**config.mk**
```make
export PLATFORM = ihp-sg13g2
export DESIGN_NAME = writeback_pipe
export DESIGN_NICKNAME = d
export VERILOG_FILES = /design/src/rtl/writeback_pipe.sv
export SDC_FILE = /design/constraint.sdc
export NUM_CORES = 1
export LEC_CHECK = 0
export ABC_AREA = 1
export BUFFER_PORTS_ARGS = -buffer_cell sg13g2_buf_2
export CAP_MARGIN = 20
export CELL_PAD_IN_SITES_DETAIL_PLACEMENT = 0
export CELL_PAD_IN_SITES_GLOBAL_PLACEMENT = 1
export CORE_ASPECT_RATIO = 0.7
export CORE_MARGIN = 30
export CORE_UTILIZATION = 50
export DETAILED_ROUTE_END_ITERATION = 10
export PLACE_DENSITY = 0.88
export SLEW_MARGIN = 20
export SYNTH_ARGS = -nofsm -noshare
export SYNTH_HDL_FRONTEND = slang
export SYNTH_SLANG_ARGS = --single-unit
```
**constraint.sdc**
```tcl
create_clock -name clock -period 0.88 [get_ports clock]
set_input_delay 0.088 -clock clock [delete_from_list [all_inputs] [get_ports clock]]
set_output_delay 0.088 -clock clock [all_outputs]
set_load 0.02 [all_outputs]
```
**src/rtl/writeback_pipe.sv**
```systemverilog
// writeback_pipe: result-aging and write-back stage between the even/odd
// execution units and the register file. Each pipe's 143-bit result packet
// ages through a DEPTH-stage shift chain. Same-RT write pairs are resolved
// when entering the final stage, so the younger write wins. Branch flush
// kills the write enable of the two youngest packets per pipe.
// Optional build macro WB_COLLISION_CNT_EN adds a saturating collision_count.
module writeback_pipe #(
    parameter int DEPTH = 7
) (
    input  logic         clock,
    input  logic         reset,
    input  logic [0:142] ep_pkt_in,
    input  logic [0:142] op_pkt_in,
    input  logic         ep_older,
    input  logic         flush,
    output logic [0:142] wrt_back_arr_ep,
    output logic [0:142] wrt_back_arr_op,
    output logic         collision
`ifdef WB_COLLISION_CNT_EN
    ,
    output logic [0:15]  collision_count
`endif
);

    localparam int WEN = 131;

    // Only the write enable is ever modified; every other field passes through.
    function automatic logic [0:142] clear_wen(input logic [0:142] pkt);
        logic [0:142] res;
        res      = pkt;
        res[WEN] = 1'b0;
        return res;
    endfunction

    // Both packets write, and to the same RT (RT 0 is an ordinary register).
    function automatic logic same_rt_write(input logic [0:142] a, input logic [0:142] b);
        return a[WEN] && b[WEN] && (a[132:138] == b[132:138]);
    endfunction

    // Stages S1..S_(DEPTH-1); S_DEPTH is the output register pair itself.
    logic [0:142] ep_chain_p    [1:DEPTH-1];
    logic [0:142] op_chain_p    [1:DEPTH-1];
    logic         older_chain_p [1:DEPTH-1];

    // Packet leaving stage k, after flush masking of the S1 -> S2 move.
    logic [0:142] ep_move [1:DEPTH-1];
    logic [0:142] op_move [1:DEPTH-1];

    logic [0:142] ep_final;
    logic [0:142] op_final;
    logic         hit;

    // Flush kills the packets moving out of S1 in the same cycle.
    always_comb begin
        for (int k = 1; k < DEPTH; k++) begin
            ep_move[k] = ep_chain_p[k];
            op_move[k] = op_chain_p[k];
        end
        if (flush) begin
            ep_move[1] = clear_wen(ep_chain_p[1]);
            op_move[1] = clear_wen(op_chain_p[1]);
        end
    end

    // Resolve same-RT pairs entering S_DEPTH: the older write is dropped.
    always_comb begin
        hit      = same_rt_write(ep_move[DEPTH-1], op_move[DEPTH-1]);
        ep_final = ep_move[DEPTH-1];
        op_final = op_move[DEPTH-1];
        if (hit) begin
            if (older_chain_p[DEPTH-1]) begin
                ep_final = clear_wen(ep_move[DEPTH-1]);
            end else begin
                op_final = clear_wen(op_move[DEPTH-1]);
            end
        end
    end

    // Shift chain and output registers; reset discards everything in flight.
    always_ff @(posedge clock or negedge reset) begin
        if (!reset) begin
            for (int k = 1; k < DEPTH; k++) begin
                ep_chain_p[k]    <= '0;
                op_chain_p[k]    <= '0;
                older_chain_p[k] <= 1'b0;
            end
            wrt_back_arr_ep <= '0;
            wrt_back_arr_op <= '0;
            collision       <= 1'b0;
        end else begin
            ep_chain_p[1]    <= flush ? clear_wen(ep_pkt_in) : ep_pkt_in;
            op_chain_p[1]    <= flush ? clear_wen(op_pkt_in) : op_pkt_in;
            older_chain_p[1] <= ep_older;
            for (int k = 2; k < DEPTH; k++) begin
                ep_chain_p[k]    <= ep_move[k-1];
                op_chain_p[k]    <= op_move[k-1];
                older_chain_p[k] <= older_chain_p[k-1];
            end
            wrt_back_arr_ep <= ep_final;
            wrt_back_arr_op <= op_final;
            collision       <= hit;
        end
    end

`ifdef WB_COLLISION_CNT_EN
    // Count cycles with a resolved collision on the outputs, holding at all-ones.
    always_ff @(posedge clock or negedge reset) begin
        if (!reset) begin
            collision_count <= '0;
        end else if (collision && (collision_count != 16'hFFFF)) begin
            collision_count <= collision_count + 16'd1;
        end
    end
`endif

endmodule

```
**ihp-sg13g2_excerpts/config.mk**
```make
# From ihp-sg13g2/config.mk (excerpt)
# The design's config.mk overrides what is set with ?=.
export DONT_USE_CELLS += \
sg13g2_lgcp_1 \
sg13g2_sighold \
sg13g2_slgcp_1 \
sg13g2_dfrbp_2
export MIN_ROUTING_LAYER    ?= Metal2
export MAX_ROUTING_LAYER    ?= Metal5
```
**ihp-sg13g2_excerpts/tech.lef**
```lef
# From ihp-sg13g2/lef/sg13g2_tech.lef (excerpt)
LAYER Metal2
  TYPE ROUTING ;
  DIRECTION VERTICAL ;
  PITCH 0.48 ;
  WIDTH 0.20 ;
END Metal2
LAYER Metal3
  TYPE ROUTING ;
  DIRECTION HORIZONTAL ;
  PITCH 0.42 ;
  WIDTH 0.20 ;
END Metal3
LAYER Metal4
  TYPE ROUTING ;
  DIRECTION VERTICAL ;
  PITCH 0.48 ;
  WIDTH 0.20 ;
END Metal4
LAYER Metal5
  TYPE ROUTING ;
  DIRECTION HORIZONTAL ;
  PITCH 0.42 ;
  WIDTH 0.20 ;
END Metal5
# From ihp-sg13g2/lef/sg13g2_stdcell.lef (excerpt)
SITE CoreSite
  CLASS CORE ;
  SIZE 0.48 BY 3.78 ;
END CoreSite
```
**ihp-sg13g2_excerpts/setRC.tcl**
```tcl
# From ihp-sg13g2/setRC.tcl (excerpt)
# Resistance in kohm and capacitance in pF, per um of wire. Final timing uses extracted values instead.
set_layer_rc -layer Metal2 -resistance 2.53519E-03 -capacitance 1.69121E-04
set_layer_rc -layer Metal3 -resistance 1.54329E-03 -capacitance 1.82832E-04
set_layer_rc -layer Metal4 -resistance 6.31424E-04 -capacitance 1.66454E-04
set_layer_rc -layer Metal5 -resistance 6.84051E-04 -capacitance 8.57431E-05
set_wire_rc -signal -resistance 2.07259E-03 -capacitance 1.73072E-04
set_wire_rc -clock -resistance 2.48603E-03 -capacitance 1.44812E-04
```
**ihp-sg13g2_excerpts/cells.lib**
```liberty
/* Parts of the Liberty data used for synthesis and timing (excerpt, values as in the source). It
   holds, for a selection of cell families, the type with the most instances after synthesis of run
   1. Some cells of the worst setup path after layout of run 1 are included. Some of that path's
   arcs have their delay table, with only the index points near the path's slews and loads.
   Everything else is left out. */
/* ihp-sg13g2/lib/sg13g2_stdcell_typ_1p20V_25C.lib */
library (sg13g2_stdcell_typ_1p20V_25C) {
  delay_model : table_lookup;
  capacitive_load_unit (1,pf);
  leakage_power_unit : "1pW";
  time_unit : "1ns";
  voltage_unit : "1V";
  nom_temperature : 25;
  nom_voltage : 1.2;
  operating_conditions (sg13g2_stdcell_typ_1p20V_25C) {
    process : 1;
    temperature : 25;
    voltage : 1.2;
  }
  lu_table_template (TIMING_DELAY_7x7ds1) {
    variable_1 : input_net_transition;
    variable_2 : total_output_net_capacitance;
  }
  cell (sg13g2_dfrbpq_1) {
    area : 48.9888;
    cell_leakage_power : 510.516;
    pin (Q) {
      direction : "output";
      function : "IQ";
      timing () {
        related_pin : "CLK";
        timing_sense : non_unate;
        timing_type : rising_edge;
        cell_rise (TIMING_DELAY_7x7ds1) {
          index_1 ("0.0186, 0.0966");
          index_2 ("0.001, 0.0234, 0.039");
          values ( \
            "0.156312, 0.221556, 0.264872", \
            "0.193883, 0.259702, 0.303134" \
          );
        }
      }
    }
    pin (CLK) {
      direction : "input";
      capacitance : 0.00276968;
    }
    pin (D) {
      direction : "input";
      capacitance : 0.00141962;
    }
    pin (RESET_B) {
      direction : "input";
      capacitance : 0.00508666;
    }
    ff (IQ,IQN) {
      clear : "RESET_B'";
      clocked_on : "CLK";
      next_state : "D";
    }
  }
  cell (sg13g2_nand2_1) {
    area : 7.2576;
    cell_leakage_power : 81.2456;
    pin (Y) {
      direction : "output";
      function : "!(A*B)";
    }
    pin (A) {
      direction : "input";
      capacitance : 0.00288593;
    }
    pin (B) {
      direction : "input";
      capacitance : 0.00297812;
    }
  }
  cell (sg13g2_nand3_1) {
    area : 9.072;
    pin (Y) {
      direction : "output";
      function : "!(A*B*C)";
      timing () {
        related_pin : "B";
        timing_sense : negative_unate;
        timing_type : combinational;
        cell_fall (TIMING_DELAY_7x7ds1) {
          index_1 ("0.0186, 0.0966, 0.174");
          index_2 ("0.001, 0.0234, 0.039");
          values ( \
            "0.0533148, 0.188643, 0.281644", \
            "0.0793009, 0.223065, 0.316535", \
            "0.0964369, 0.254611, 0.349713" \
          );
        }
      }
    }
    pin (A) {
      direction : "input";
      capacitance : 0.00287977;
    }
    pin (B) {
      direction : "input";
      capacitance : 0.00300949;
    }
    pin (C) {
      direction : "input";
      capacitance : 0.00297917;
    }
  }
  cell (sg13g2_nor2_1) {
    area : 7.2576;
    cell_leakage_power : 82.9235;
    pin (Y) {
      direction : "output";
      function : "!(A+B)";
    }
    pin (A) {
      direction : "input";
      capacitance : 0.00304068;
    }
    pin (B) {
      direction : "input";
      capacitance : 0.00291906;
    }
  }
  cell (sg13g2_nor2_2) {
    area : 10.8864;
    pin (Y) {
      direction : "output";
      function : "!(A+B)";
      timing () {
        related_pin : "A";
        timing_sense : negative_unate;
        timing_type : combinational;
        cell_rise (TIMING_DELAY_7x7ds1) {
          index_1 ("0.0186, 0.0966");
          index_2 ("0.001, 0.0234");
          values ( \
            "0.0393946, 0.106203", \
            "0.0627281, 0.136898" \
          );
        }
        cell_fall (TIMING_DELAY_7x7ds1) {
          index_1 ("0.0186, 0.0966");
          index_2 ("0.001, 0.0234");
          values ( \
            "0.0236448, 0.0508169", \
            "0.0488899, 0.091966" \
          );
        }
      }
    }
    pin (A) {
      direction : "input";
      capacitance : 0.00580332;
    }
    pin (B) {
      direction : "input";
      capacitance : 0.00560432;
    }
  }
  cell (sg13g2_nor2b_1) {
    area : 9.072;
    pin (Y) {
      direction : "output";
      function : "!(A+!B_N)";
      timing () {
        related_pin : "A";
        timing_sense : negative_unate;
        timing_type : combinational;
        cell_fall (TIMING_DELAY_7x7ds1) {
          index_1 ("0.0186, 0.0966, 0.174");
          index_2 ("0.001, 0.0234");
          values ( \
            "0.0218649, 0.0737125", \
            "0.0430792, 0.119788", \
            "0.0544813, 0.15415" \
          );
        }
      }
    }
    pin (A) {
      direction : "input";
      capacitance : 0.00292348;
    }
    pin (B_N) {
      direction : "input";
      capacitance : 0.00226593;
    }
  }
}
```
== Yosys cells after proc, flatten, opt, wreduce, memory -nomap -nowiden ==
Index checks and enable logic that the tools add are counted.

* Equal/unequal tests: 1
* Muxes and demuxes: 8
* Reduce and logical (&&, ||, !) cells: 2

{| class="wikitable"
|+ Operators with widths
! operator !! number
|-
| 2-to-1 mux 12 bit || 8
|-
| == test 7 bit || 1
|-
| logical AND 1 bit || 2
|}

* Output and inout bits: 287
* Bits of input ports: 290
* Register bits: 2009
* Logic and storage cells: 32

== Longest topological paths before layout ==
Gate-level depths: netlist of run 1.

* Depth in word-level cells: 3
* Gate-level depth with buffers: 8
* Depth with buffers taken out: 8

== Least setup slack after synthesis of run 1 ==
OpenSTA, ideal clock, no wires.

* Path type: register -> register
* From: reg ep_chain_p[8] in the netlist's numbering
* To: reg wrt_back_arr_ep[131] in the netlist's numbering
* Arrival time: 0.590 ns
* Cell stages (with the launch flop): 8
* Setup time: 0.118 ns
* Setup slack: 0.173 ns
* Buffers on the path: 0
* Required time: 0.762 ns
* Period minus slack after synthesis: 0.707 ns
* Cells stage by stage: dfrbpq_1 > nor2_1 > nor2_1 > nand2_1 > nor2_2 > nand3_1 > nor2b_1 > nor2b_1

* Longest elaborated chain between the ends: 3

{| class="wikitable"
|+ RTL lines
! item !! line !! source
|-
| start, declared || 41 || <nowiki>logic [0:142] ep_chain_p [1:DEPTH-1];</nowiki>
|-
| start signal, assigned by index || 95 || <nowiki>ep_chain_p[k] <= ep_move[k-1];</nowiki>
|-
| == test 7 bit || 37 || <nowiki>return a[WEN] && b[WEN] && (a[132:138] == b[132:138]);</nowiki>
|-
| logical AND 1 bit || 37 ||
|-
| 2-to-1 mux 12 bit || 70 || <nowiki>if (hit) begin</nowiki>
|-
| via ep_final (one bit) || 49 || <nowiki>logic [0:142] ep_final;</nowiki>
|-
| end signal, assigned || 99 || <nowiki>wrt_back_arr_ep <= ep_final;</nowiki>
|-
| end, declared || 16 || <nowiki>output logic [0:142] wrt_back_arr_ep,</nowiki>
|}

The timed path passes the listed nets, and every way through them passes these cells.

== Final worst setup path of run 1 ==
* From: reg op_chain_p[5] in the netlist's numbering
* To: reg wrt_back_arr_ep[131] in the netlist's numbering

* Longest elaborated chain between the ends: 3

{| class="wikitable"
|+ RTL lines
! item !! line !! source
|-
| start, declared || 42 || <nowiki>logic [0:142] op_chain_p [1:DEPTH-1];</nowiki>
|-
| start signal, assigned by index || 96 || <nowiki>op_chain_p[k] <= op_move[k-1];</nowiki>
|-
| == test 7 bit || 37 ||
|-
| logical AND 1 bit || 37 ||
|-
| 2-to-1 mux 12 bit || 70 ||
|-
| via ep_final (one bit) || 49 ||
|}

The timed path passes the listed nets, and every way through them passes these cells.

== Use of the excerpt's cells after synthesis of run 1 ==
{| class="wikitable"
|+ Cells by type
! library cell !! number !! area of all instances (µm²)
|-
| dfrbpq_1 || 2009 || 98418.5
|-
| nor2_1 || 8 || 58.1
|-
| nor2_2 || 7 || 76.2
|-
| nor2b_1 || 7 || 63.5
|-
| nand2_1 || 7 || 50.8
|-
| nand3_1 || 2 || 18.1
|-
| other types (5) || 12 || 103.4
|-
| total || 2052 || 98788.6
|}

== Slew, load and delay along the final worst setup path of run 1 ==
With extracted wires. A load is pins plus wire; the timer also models wire resistance, so a delay can differ from the table's value at that load.

* Path type: register -> register
* Clock arrival at the launching flip-flop: 0.4192 ns

{| class="wikitable"
|+ Arcs
! library cell !! pins !! transitions !! wire delay to the input (ns) !! input transition (ns) !! load (pF) !! cell delay (ns)
|-
| dfrbpq_1 || CLK -> Q || rise -> rise || 0.0000 || 0.0236 || 0.0156 || 0.2013
|-
| nor2_2 || A -> Y || rise -> fall || 0.0002 || 0.0718 || 0.0142 || 0.0631
|-
| nor2_2 || A -> Y || fall -> rise || 0.0003 || 0.0417 || 0.0110 || 0.0769
|-
| nand2_2 || A -> Y || rise -> fall || 0.0002 || 0.0628 || 0.0075 || 0.0556
|-
| nor2_2 || B -> Y || fall -> rise || 0.0001 || 0.0413 || 0.0125 || 0.0739
|-
| nand3_1 || B -> Y || rise -> fall || 0.0001 || 0.0697 || 0.0081 || 0.1151
|-
| nor2b_1 || A -> Y || fall -> rise || 0.0000 || 0.0942 || 0.0061 || 0.0906
|-
| nor2b_1 || A -> Y || rise -> fall || 0.0001 || 0.0788 || 0.0046 || 0.0496
|}

* Arrival time: 1.1462 ns
* Required time: 1.1797 ns
* Setup slack: 0.0334 ns

==> run metrics, run 1 <==
reg2reg end wrt_back_arr_ep[131]$_DFF_PN0_; syn_nets 2342; FF-to-FF Start op_chain_p[5]$_DFF_PN0_; largest net degree at the start of global routing 17; LEAKAGE about 5600 nW; htree depth 6; worst hold stages 2; drt drc 0; die outline width 591 µm; pre-CTS setup slack -0.313 ns; Critical Path AT 1.15 ns; maximum vdd ir drop 26.4 mV; full die area about 0.26 mm²; fin nets about 4000; total CTS buffers approximately 330; Layout fillers 6303; core area between 0.15 and 0.2 mm²; worst hold start op_pkt_in[37]; Ant. Diodes 0; routed wire length ~190000 µm; gate count after technology mapping 2052; synth unique cells 11; vias in the first global route approximately 26000; Fin. Hold Viols 0; number of max-cap violations 0; share of the synthesized area in the top cell type 0.996; Overflow after GRT 0; RSZ-0062 raised after global routing yes; Final Skew about 0.012 ns; Synth Area per Inst approximately 48 µm²; Max clock buf depth 4; Final Cycle Share 0.962; Starting DRT DRC Count 1372; Reg2Reg Depth 7; failing checks max-fanout violations; antenna violations before repair 5; CP max FO 3; WL per Instance between 50 and 60 µm; Post-synth top cells dfrbpq_1 (2009), nor2_1 (8), nand2_1 (7), nor2_2 (7), nor2b_1 (7); root buf cell buf_16; port bufs between 500 and 600; Area contributors post-synth dfrbpq_1 (100%), nor2_2 (0.077%), nor2b_1 (0.064%), nor2_1 (0.059%), nand2_1 (0.051%); most common cell in the synthesized netlist dfrbpq_1; WS Path Type reg2reg; r2r setup slk between 0.03 and 0.04 ns; final antenna-violating net count 0; Min-Delay Path Class in2reg; worst hold path endpoint op_chain_p[820]$_DFF_PN0_; Final Slew Violations 0; Vias 23800; mapped cell area 0.0988 mm²; Period minus WS final 0.847 ns; DRT Pass-1 Iters 4; first-pass GRT wire length 260000 µm; CTS tree done; status finished with violations; Worst-Margin Slew around 0.26 ns; Ports 577; Final Worst Setup Slack between 0.03 and 0.04 ns; # setup viols final 0; max-fanout violation count 1; Taps Inserted 0; Max Clk Rate roughly 1200 MHz; gp weighted congestion between 0.5 and 0.6; GRT Total Usage 0.0919; Setup TNS 0 ns; CP startpoint kind register; Vias per Instance 6.40; Initial Util 0.502; synth warn 1; pwr/cell area 1600 mW/mm²; worst skew pair latency approximately 0.43 ns; Clock Sinks around 2000; clock slew seen by the registers of the worst setup and hold paths 0.03 ns; dominant cell type by area after synthesis dfrbpq_1; die height between 400 and 500 µm; row count slightly below 100; P&R area growth vs syn 37.3%; Slew headroom 0.895; data required time at the worst endpoint roughly 1.2 ns; fraction of layout cells with a size suffix above 1 0.402; Synth Flop Type dfrbpq_1; dpl hpwl between 100000 and 150000 µm; synthesis-stage register bit count approximately 2000; Crit. End Element register; sequential share of the synthesized area 0.996
==> worst max-delay path, stage by stage, from the launching register on <==
cell,delay [ns]
dfrbpq_1,0.20
nor2_2,0.06
nor2_2,0.08
nand2_2,0.06
nor2_2,0.07
nand3_1,0.12
nor2b_1,0.09
nor2b_1,0.05
==> routing by layer <==
layer,vias to the layer above,share of wire,routed length (µm),GRT usage
Metal1,11700,-,-,-
Metal2,11900,0.65,123000,0.271
Metal3,207,0.33,62700,0.113
Metal4,2,0.011,1980,0.000602
Metal5,-,0.000075,14,0
==> metrics by stage <==
stage	hold slack, ns	power, mW	util	cells	cell area, µm²
6_report	0.131	217	0.690	3713	136000
5_1_grt	-0.00746	221	0.690	3713	136000
4_1_cts	0.00114	215	0.687	3701	135000
3_5_place_dp	0.179	131	0.562	3057	110000
3_3_place_gp	0.179	130	0.561	3044	110000
2_1_floorplan	0.120	127	-	2052	98800
==> placed cells by master (no fill, tap or decap), drive strengths merged <==
master          n
xnor2           1
nand3           2
inv            11
nand2           7
nor2           15
a21oi           1
dfrbpq       2009
nor2b           7
dlygate4sd3   315
buf          1345
==> where the power goes <==
part	total (mW)	switching [mW]	internal, mW
clock	84.2	28.2	55.9
combinational	5.92	2.63	3.29
sequential	127	1.19	125
==> worst max path at each step <==
stage	end	cells after the start	from
4_1_cts	wrt_back_arr_op[73]	1	wrt_back_arr_op[73]$_DFF_PN0_
3_5_place_dp	op_chain_p[240]$_DFF_PN0_	6	reset
2_1_floorplan	wrt_back_arr_ep[131]$_DFF_PN0_	7	ep_chain_p[8]$_DFF_PN0_
3_3_place_gp	ep_chain_p[342]$_DFF_PN0_	6	reset
5_1_grt	wrt_back_arr_op[73]	1	wrt_back_arr_op[73]$_DFF_PN0_
6_report	wrt_back_arr_ep[131]$_DFF_PN0_	7	op_chain_p[5]$_DFF_PN0_
==> timing repair <==
item,CTS,global route
hold buffers,305,10
endpoints found under the setup margin,286,289
setup buffers,0,2
endpoints found under the hold margin,289,10
pin swaps,0,9
resized for setup,563,102
==> sequential cells by signal (all words and copies together) (netlist names) <==
| name | count |
|---|---|
| wrt_back_arr_ep | 143 |
| wrt_back_arr_op | 143 |
| op_chain_p | 858 |
| ep_chain_p | 858 |
| collision | 1 |
| older_chain_p | 6 |
==> cell type report <==
class	count	area [µm²]	area share
clock inverters	1	5.44	0.0000401
inverters	10	83.5	0.000615
multi-input cells	33	332	0.00245
flip-flops and latches	2009	98900	0.729
repair buffers	1322	21000	0.155
clock buffers	338	15300	0.113
==> cells by family after synthesis <==
logic type      share of synthesized area
compound gates                  0.0000918
xor+xnor                         0.000147
buf+inv                          0.000808
flops                               0.996
simple gates                      0.00270
Note: power is estimated with default switching activity, not from simulation.
==> inputs of run 2 (changes only) <==
Settings changed: CORE_UTILIZATION 50 to 51, CTS_BUF_LIST from default to sg13g2_buf_2, PLACE_DENSITY 0.88 to 0.9.
==> run 2 against run 1 <==
Effect of this change:
- the run ends with max-fanout violations, negative setup slack unresolved
- design area is essentially flat
- critical path depth shrank 6
- worst setup slack lost 0.48 ns
- total power shrank 22%
- clock power shrank 56%
- via count grew 21%
- hold slack gained 0.0048 ns
- critical path type is now reg2out
- critical endpoint is now wrt_back_arr_op[90]
==> run metrics, run 2 (synthesized netlist as in run 1, its figures left out) <==
delay-heaviest family, CP flip-flops (was simple AND/OR/NAND/NOR gates); crit path buf inv count 1 (was 0); Top Registers ep_chain_p (858), op_chain_p (858) (unchanged); gp weighted congestion 0.532 (was 0.537); most frequent cells in the layout dfrbpq_1 (1736), buf_2 (918), dlygate4sd3_1 (865), buf_8 (415), dfrbpq_2 (273) (was dfrbpq_1 (1748), buf_8 (433), buf_2 (383), buf_16 (351), dlygate4sd3_1 (315)); Final Worst Setup Slack -0.445 ns (was 0.0334 ns); CP max stage delay 0.25 ns (was 0.20 ns); LEAKAGE 5130 nW (was 5560 nW); Cell Area, Placed 0.111 mm² (was 0.110 mm²); Vias per Instance 6.13 (was 6.40); Power, Total 170 mW (was 217 mW); Ant. Diodes 0 (unchanged); dpl hpwl 109000 µm (was 105000 µm); Overflow after GRT 0 (unchanged); CP startpoint kind register (unchanged); core area 0.193 mm² (was 0.197 mm²); antenna violations before repair 7 (was 5); Final Skew 0.0697 ns (was 0.0122 ns); drt drc 0 (unchanged); Taps Inserted 0 (unchanged); total CTS buffers 480 (was 333); full die area 0.251 mm² (was 0.255 mm²); CP max FO 1 (was 3); Max clock buf depth 4 (unchanged); row count 97 (was 98); Starting DRT DRC Count 2056 (was 1372); number of max-cap violations 0 (unchanged); largest net degree at the start of global routing 17 (unchanged); worst skew pair latency 0.88 ns (was 0.43 ns); maximum vdd ir drop 21.5 mV (was 26.4 mV); max-fanout violation count 1 (unchanged); Clock Sinks 2009 (unchanged); data required time at the worst endpoint 0.79 ns (was 1.18 ns); fraction of layout cells with a size suffix above 1 0.366 (was 0.402); commonest non-fill, non-tap cell in the layout dfrbpq_1 (unchanged); status finished with violations (unchanged); clock slew seen by the registers of the worst setup and hold paths 0.10 ns (was 0.03 ns); WS Path Type reg2out (was reg2reg); Worst-Margin Slew 0.419 ns (was 0.264 ns); Vias 28600 (was 23800); Worst path slowest cell dfrbpq_2 (was dfrbpq_1); Critical Path AT 1.24 ns (was 1.15 ns); port bufs 576 (unchanged); cell area after layout 0.136 mm² (about the same); Max Clk Rate 755 MHz (was 1180 MHz); Initial Util 0.513 (was 0.502); Min-Delay Path Class reg2reg (was in2reg); P&R area growth vs syn 37.2% (was 37.3%); Setup TNS -104.13 ns (was 0 ns); WL per Instance 46.9 µm (was 50.4 µm); fin nets 4726 (was 3999); Final Slew Violations 0 (unchanged); Final Cycle Share 1.51 (was 0.962); final antenna-violating net count 0 (unchanged); pwr/cell area 1250 mW/mm² (was 1600 mW/mm²); root buf cell buf_2 (was buf_16); vias in the first global route 29200 (was 26300); GRT Total Usage 0.102 (was 0.0919); die height 428 µm (was 432 µm); first-pass GRT wire length 285000 µm (was 260000 µm); Period minus WS final 1.32 ns (was 0.847 ns); RSZ-0062 raised after global routing yes (unchanged); failing checks max-fanout violations, negative setup slack (was max-fanout violations); CTS tree done (unchanged); Crit. End Element primary output (was register); Slew headroom 0.833 (was 0.895); DRT Pass-1 Iters 5 (was 4); Ports 577 (unchanged); # setup viols final 362 (was 0); die outline width 586 µm (was 591 µm); Fin. Hold Viols 0 (unchanged); htree depth 6 (unchanged); CP cell instances buf_8 (was nor2_2 > nor2_2 > nand2_2 > nor2_2 > nand3_1 > nor2b_1 > nor2b_1); routed wire length 219000 µm (was 187000 µm); post-layout util 0.703 (was 0.690)
[run 2: cell types whose count changed in the layout (fill, tap and decap cells not counted), moves of 2 or more]
cell	before	now
dlygate4sd3_1	315	865
buf_2	383	918
buf_16	351	25
inv_1	3	175
buf_1	139	171
inv_2	4	24
buf_8	433	415
dfrbpq_1	1748	1736
dfrbpq_2	261	273
buf_4	39	33
inv_4	4	6
[run 2: layout make-up]
class | instances | area, µm²
repair buffers | 1902 | 30300
inverters | 10 | 83.5
flip-flops and latches | 2009 | 98900
clock inverters | 195 | 1110
clock buffers | 525 | 4760
fillers | 6301 | 57200
multi-input cells | 33 | 327
[run 2: through the flow]
| step | cells | setup slack (ns) | hold slack, ns |
|---|---|---|---|
| floorplan | 2052 | 0.173 | 0.120 |
| global placement | 3074 | -0.138 | 0.179 |
| detailed placement | 3086 | -0.355 | 0.179 |
| CTS | 4480 | -0.465 | 0.000204 |
| global route | 4674 | -0.688 | -0.00354 |
| finish | 4674 | -0.445 | 0.136 |
[run 2: final timing paths]
kind                                               start                             end  slack, ns  cells past startpoint
setup / recovery           wrt_back_arr_op[90]$_DFF_PN0_             wrt_back_arr_op[90]      -0.44                      1
hold / removal                 ep_chain_p[475]$_DFF_PN0_       ep_chain_p[332]$_DFF_PN0_       0.14                      0
setup reg to reg                 ep_chain_p[5]$_DFF_PN0_  wrt_back_arr_ep[131]$_DFF_PN0_      -0.07                      7
hold reg to reg                ep_chain_p[475]$_DFF_PN0_       ep_chain_p[332]$_DFF_PN0_       0.14                      0
max in group asynchronous                          reset       op_chain_p[208]$_DFF_PN0_      -0.13                      6
min in group asynchronous                          reset       op_chain_p[673]$_DFF_PN0_       0.17                      4
[run 2: per-layer routing]
| metal | share of wire | wire, µm | GRT usage | vias to the layer above |
|---|---|---|---|---|
| Metal1 | - | - | - | 13200 |
| Metal3 | 0.31 | 68000 | 0.117 | 543 |
| Metal5 | 0.00020 | 44 | 0 | - |
| Metal4 | 0.027 | 5980 | 0.00453 | 6 |
| Metal2 | 0.66 | 145000 | 0.306 | 14900 |
[run 2: power by group]
part / internal (mW) / switching (mW)
combinational: 4.64 / 3.00
sequential: 124 / 1.31
clock: 12.5 / 24.5
total: 141 / 28.8
[run 2: what timing repair did]
action	CTS	global route
setup endpoints to repair	287	290
pin swaps	0	9
setup buffers	0	3
hold endpoints to repair	1235	192
hold buffers	674	191
resized for setup	570	115
==> inputs of run 3 (changes only) <==
Settings changed: ABC_AREA 1 to default, CORE_UTILIZATION 51 to 35, PLACE_DENSITY 0.9 to 0.67.
==> run 3 against run 2 <==
Effect of this change:
- die area rose by 40%
- maximum frequency fell by 2.2%
- hold slack improved by 0.0054 ns
- sequential share of layout area barely moved
- non-clock buffer count fell by 27
- largest power group unchanged
- sequential power barely moved
- largest cell class unchanged
- flip-flop and latch count did not move
- critical path depth rose by 7
- synthesized area fell by 0.12%
- the flow still finishes with violations (max-fanout violations, negative setup slack)
- count of clock-buffer cells in the layout rose by 4
- via count fell by 12%
- design area barely moved
==> run metrics, run 3 <==
mux contribution to synthesized area 0 (unchanged); Final Skew 0.0773 ns (was 0.0697 ns); Clock Sinks 2009 (unchanged); crit path buf inv count 8 (was 1); routed wire length 171000 µm (was 219000 µm); GR peak layer Metal2 (unchanged); Critical Path AT 2.05 ns (was 1.24 ns); Period minus WS final 1.35 ns (was 1.32 ns); full die area 0.350 mm² (was 0.251 mm²); WHS 0.142 ns (was 0.136 ns); synth unique cells 11 (unchanged); GRT Total Usage 0.0588 (was 0.102); CP startpoint kind primary input (was register); Vias per Instance 5.41 (was 6.13); number of max-cap violations 0 (unchanged); Taps Inserted 0 (unchanged); Overflow after GRT 0 (unchanged); Layout fillers 13800 (was 6301); commonest non-fill, non-tap cell in the layout dfrbpq_1 (unchanged); r2r setup slk 0.04 ns (was -0.07 ns); data required time at the worst endpoint 1.58 ns (was 0.79 ns); most used cell, CP dlygate4sd3_1; grt Metal2 use 0.160 (was 0.306); syn_nets 2321 (was 2342); CTS tree done (unchanged); Worst-Margin Slew 0.447 ns (was 0.419 ns); Final Slew Violations 0 (unchanged); Vias 25100 (was 28600); die outline width 695 µm (was 586 µm); GRT Metal3 Usage 0.0817 (was 0.117); fraction of layout cells with a size suffix above 1 0.366 (about the same); WL per Instance 36.8 µm (was 46.9 µm); P&R area growth vs syn 37.4% (was 37.2%); Starting DRT DRC Count 1343 (was 2056); final antenna-violating net count 0 (unchanged); die height 504 µm (was 428 µm); Final Worst Setup Slack -0.475 ns (was -0.445 ns); synth warn 1 (unchanged); Post-synth top cells dfrbpq_1 (2009), xor2_1 (7), nor2b_1 (4) (was dfrbpq_1 (2009), nor2_1 (8), nand2_1 (7), nor2_2 (7), nor2b_1 (7)); share of the synthesized netlist area taken by xor and xnor gates 0.00103 (was 0.000147); Min-Delay Path Class reg2reg (unchanged); total CTS buffers 490 (was 480); port bufs 576 (unchanged); WS Path Type in2async (was reg2out); CP cell instances dlygate4sd3_1 > buf_2 > dlygate4sd3_1 > buf_8 > dlygate4sd3_1 > buf_8 > buf_2 > buf_1 (was buf_8); vias in the first global route 27800 (was 29200); dpl hpwl 105000 µm (was 109000 µm); drt drc 0 (unchanged); delay-heaviest family, CP buffers and inverters (was flip-flops); Final Cycle Share 1.54 (was 1.51); Synth Area per Inst 48.6 µm² (was 48.1 µm²); CP max FO 7 (was 1); CP max stage delay 0.54 ns (was 0.25 ns); clock slew seen by the registers of the worst setup and hold paths 0.07 ns (was 0.10 ns); RSZ-0062 raised after global routing yes (unchanged); max-fanout violation count 1 (unchanged); gp weighted congestion 0.502 (was 0.532); post-synthesis compound-gate area fraction 0.000184 (was 0.0000918); # setup viols final 817 (was 362); Top Registers ep_chain_p (858), op_chain_p (858) (unchanged); largest net degree at the start of global routing 17 (unchanged); Initial Util 0.352 (was 0.513); Max clock buf depth 4 (unchanged); status finished with violations (unchanged); Max Clk Rate 738 MHz (was 755 MHz); Crit. End Element asynchronous set/reset pin (was primary output); Slew headroom 0.822 (was 0.833); synthesis-stage register bit count 2009 (unchanged); LEAKAGE 10500 nW (was 5130 nW); failing checks max-fanout violations, negative setup slack (unchanged); Worst path slowest cell dlygate4sd3_1 (was dfrbpq_2); share of the synthesized area in the top cell type 0.997 (was 0.996); worst skew pair latency 0.91 ns (was 0.88 ns); DRT Pass-1 Iters 4 (was 5); pwr/cell area 1230 mW/mm² (was 1250 mW/mm²); dominant cell type by area after synthesis dfrbpq_1 (unchanged); htree depth 6 (unchanged); Area contributors post-synth dfrbpq_1 (100%), xor2_1 (0.10%), nor2b_1 (0.037%), nor4_1 (0.022%), nor4_2 (0.022%) (was dfrbpq_1 (100%), nor2_2 (0.077%), nor2b_1 (0.064%), nor2_1 (0.059%), nand2_1 (0.051%)); Synth Flop Type dfrbpq_1 (unchanged); gate count after technology mapping 2031 (was 2052); maximum vdd ir drop 10.7 mV (was 21.5 mV); Power, Total 167 mW (was 170 mW); fin nets 4688 (was 4726); Fin. Hold Viols 0 (unchanged); Ports 577 (unchanged); core area 0.280 mm² (was 0.193 mm²); most frequent cells in the layout dfrbpq_1 (1750), buf_2 (893), dlygate4sd3_1 (869), buf_8 (449), dfrbpq_2 (259) (was dfrbpq_1 (1736), buf_2 (918), dlygate4sd3_1 (865), buf_8 (415), dfrbpq_2 (273)); largest family of logic cells by synthesized area simple AND/OR/NAND/NOR gates (unchanged); sequential share of the synthesized area 0.997 (was 0.996); Ant. Diodes 0 (unchanged); first-pass GRT wire length 235000 µm (was 285000 µm); Metal4 usage 0.000719 (was 0.00453); simple-gate share of the synthesized area 0.00121 (was 0.00270); mapped cell area 0.0987 mm² (was 0.0988 mm²); row count 117 (was 97); antenna violations before repair 3 (was 7); root buf cell buf_2 (unchanged); most common cell in the synthesized netlist dfrbpq_1 (unchanged)
[run 3: cell count changes after synthesis, moves of 2 or more]
cell and change:
nand3_1 -2, inv_2 -5, nand2_1 -6, nor2_2 -7, inv_4 -3, nor2b_1 -3, nor2_1 -8, xor2_1 +7
nor4_1 +2
[run 3: power breakdown]
group | switching (mW) | internal, mW | total, mW
clock network | 21.5 | 12.6 | 34.1
registers | 0.976 | 124 | 125
logic | 2.66 | 4.68 | 7.33
[run 3: stage by stage]
stage | utilization | setup slack (ns) | instances | instance area, µm² | TNS, ns
2_1_floorplan | - | 0.148 | 2031 | 98700 | 0
3_3_place_gp | 0.395 | -0.120 | 3023 | 111000 | -58.59
3_5_place_dp | 0.395 | -0.315 | 3033 | 111000 | -95.33
4_1_cts | 0.476 | -0.573 | 4521 | 133000 | -150.58
5_1_grt | 0.483 | -0.760 | 4640 | 136000 | -225.47
6_report | 0.483 | -0.475 | 4640 | 136000 | -170.69
[run 3: what timing repair did]
item                                    4_1_cts  5_1_grt
setup buffers                                 0        4
hold endpoints to repair                   2224      203
endpoints found under the setup margin      287      288
hold buffers                                754      115
resized for setup                           563       83
pin swaps                                     0        3
[run 3: layer usage]
metal   vias up  share of wire  routed length (µm)
Metal1    13200              -                   -
Metal2    11700           0.63              108000
Metal3      180           0.36               61100
Metal4        4          0.010                1790
Metal5        -        0.00063                 108
[run 3: kinds of logic (layout without fill, tap and decap cells)]
family / Yosys count / in the layout
compound gates: 2 / 2
flops: 2009 / 2009
simple gates: 11 / 11
xor+xnor: 7 / 7
buf+inv: 2 / 2611
[run 3: worst paths after layout]
check | start | endpoint | cells after the start
max | reset | op_chain_p[77]$_DFF_PN0_ | 8
min | ep_chain_p[130]$_DFF_PN0_ | wrt_back_arr_ep[12]$_DFF_PN0_ | 0
max reg2reg | op_chain_p[10]$_DFF_PN0_ | collision$_DFF_PN0_ | 3
min reg2reg | ep_chain_p[130]$_DFF_PN0_ | wrt_back_arr_ep[12]$_DFF_PN0_ | 0
max in group clock | wrt_back_arr_ep[69]$_DFF_PN0_ | wrt_back_arr_ep[69] | 1
min in group asynchronous | reset | op_chain_p[206]$_DFF_PN0_ | 5
[run 3: cell type report]
cell class	instances	area, µm²	area share
Multi-Input combinational cell	20	240	0.00177
Clock inverter	205	1210	0.00891
Clock buffer	529	4800	0.0354
Sequential cell	2009	98900	0.729
Inverter	2	10.9	0.0000803
Timing Repair Buffer	1875	30400	0.224
[run 3: worst reg2reg max path: stages (launching register included)]
cell and delay [ns]:
dfrbpq_2 0.20, xor2_1 0.12, nor4_2 0.23, and4_1 0.19
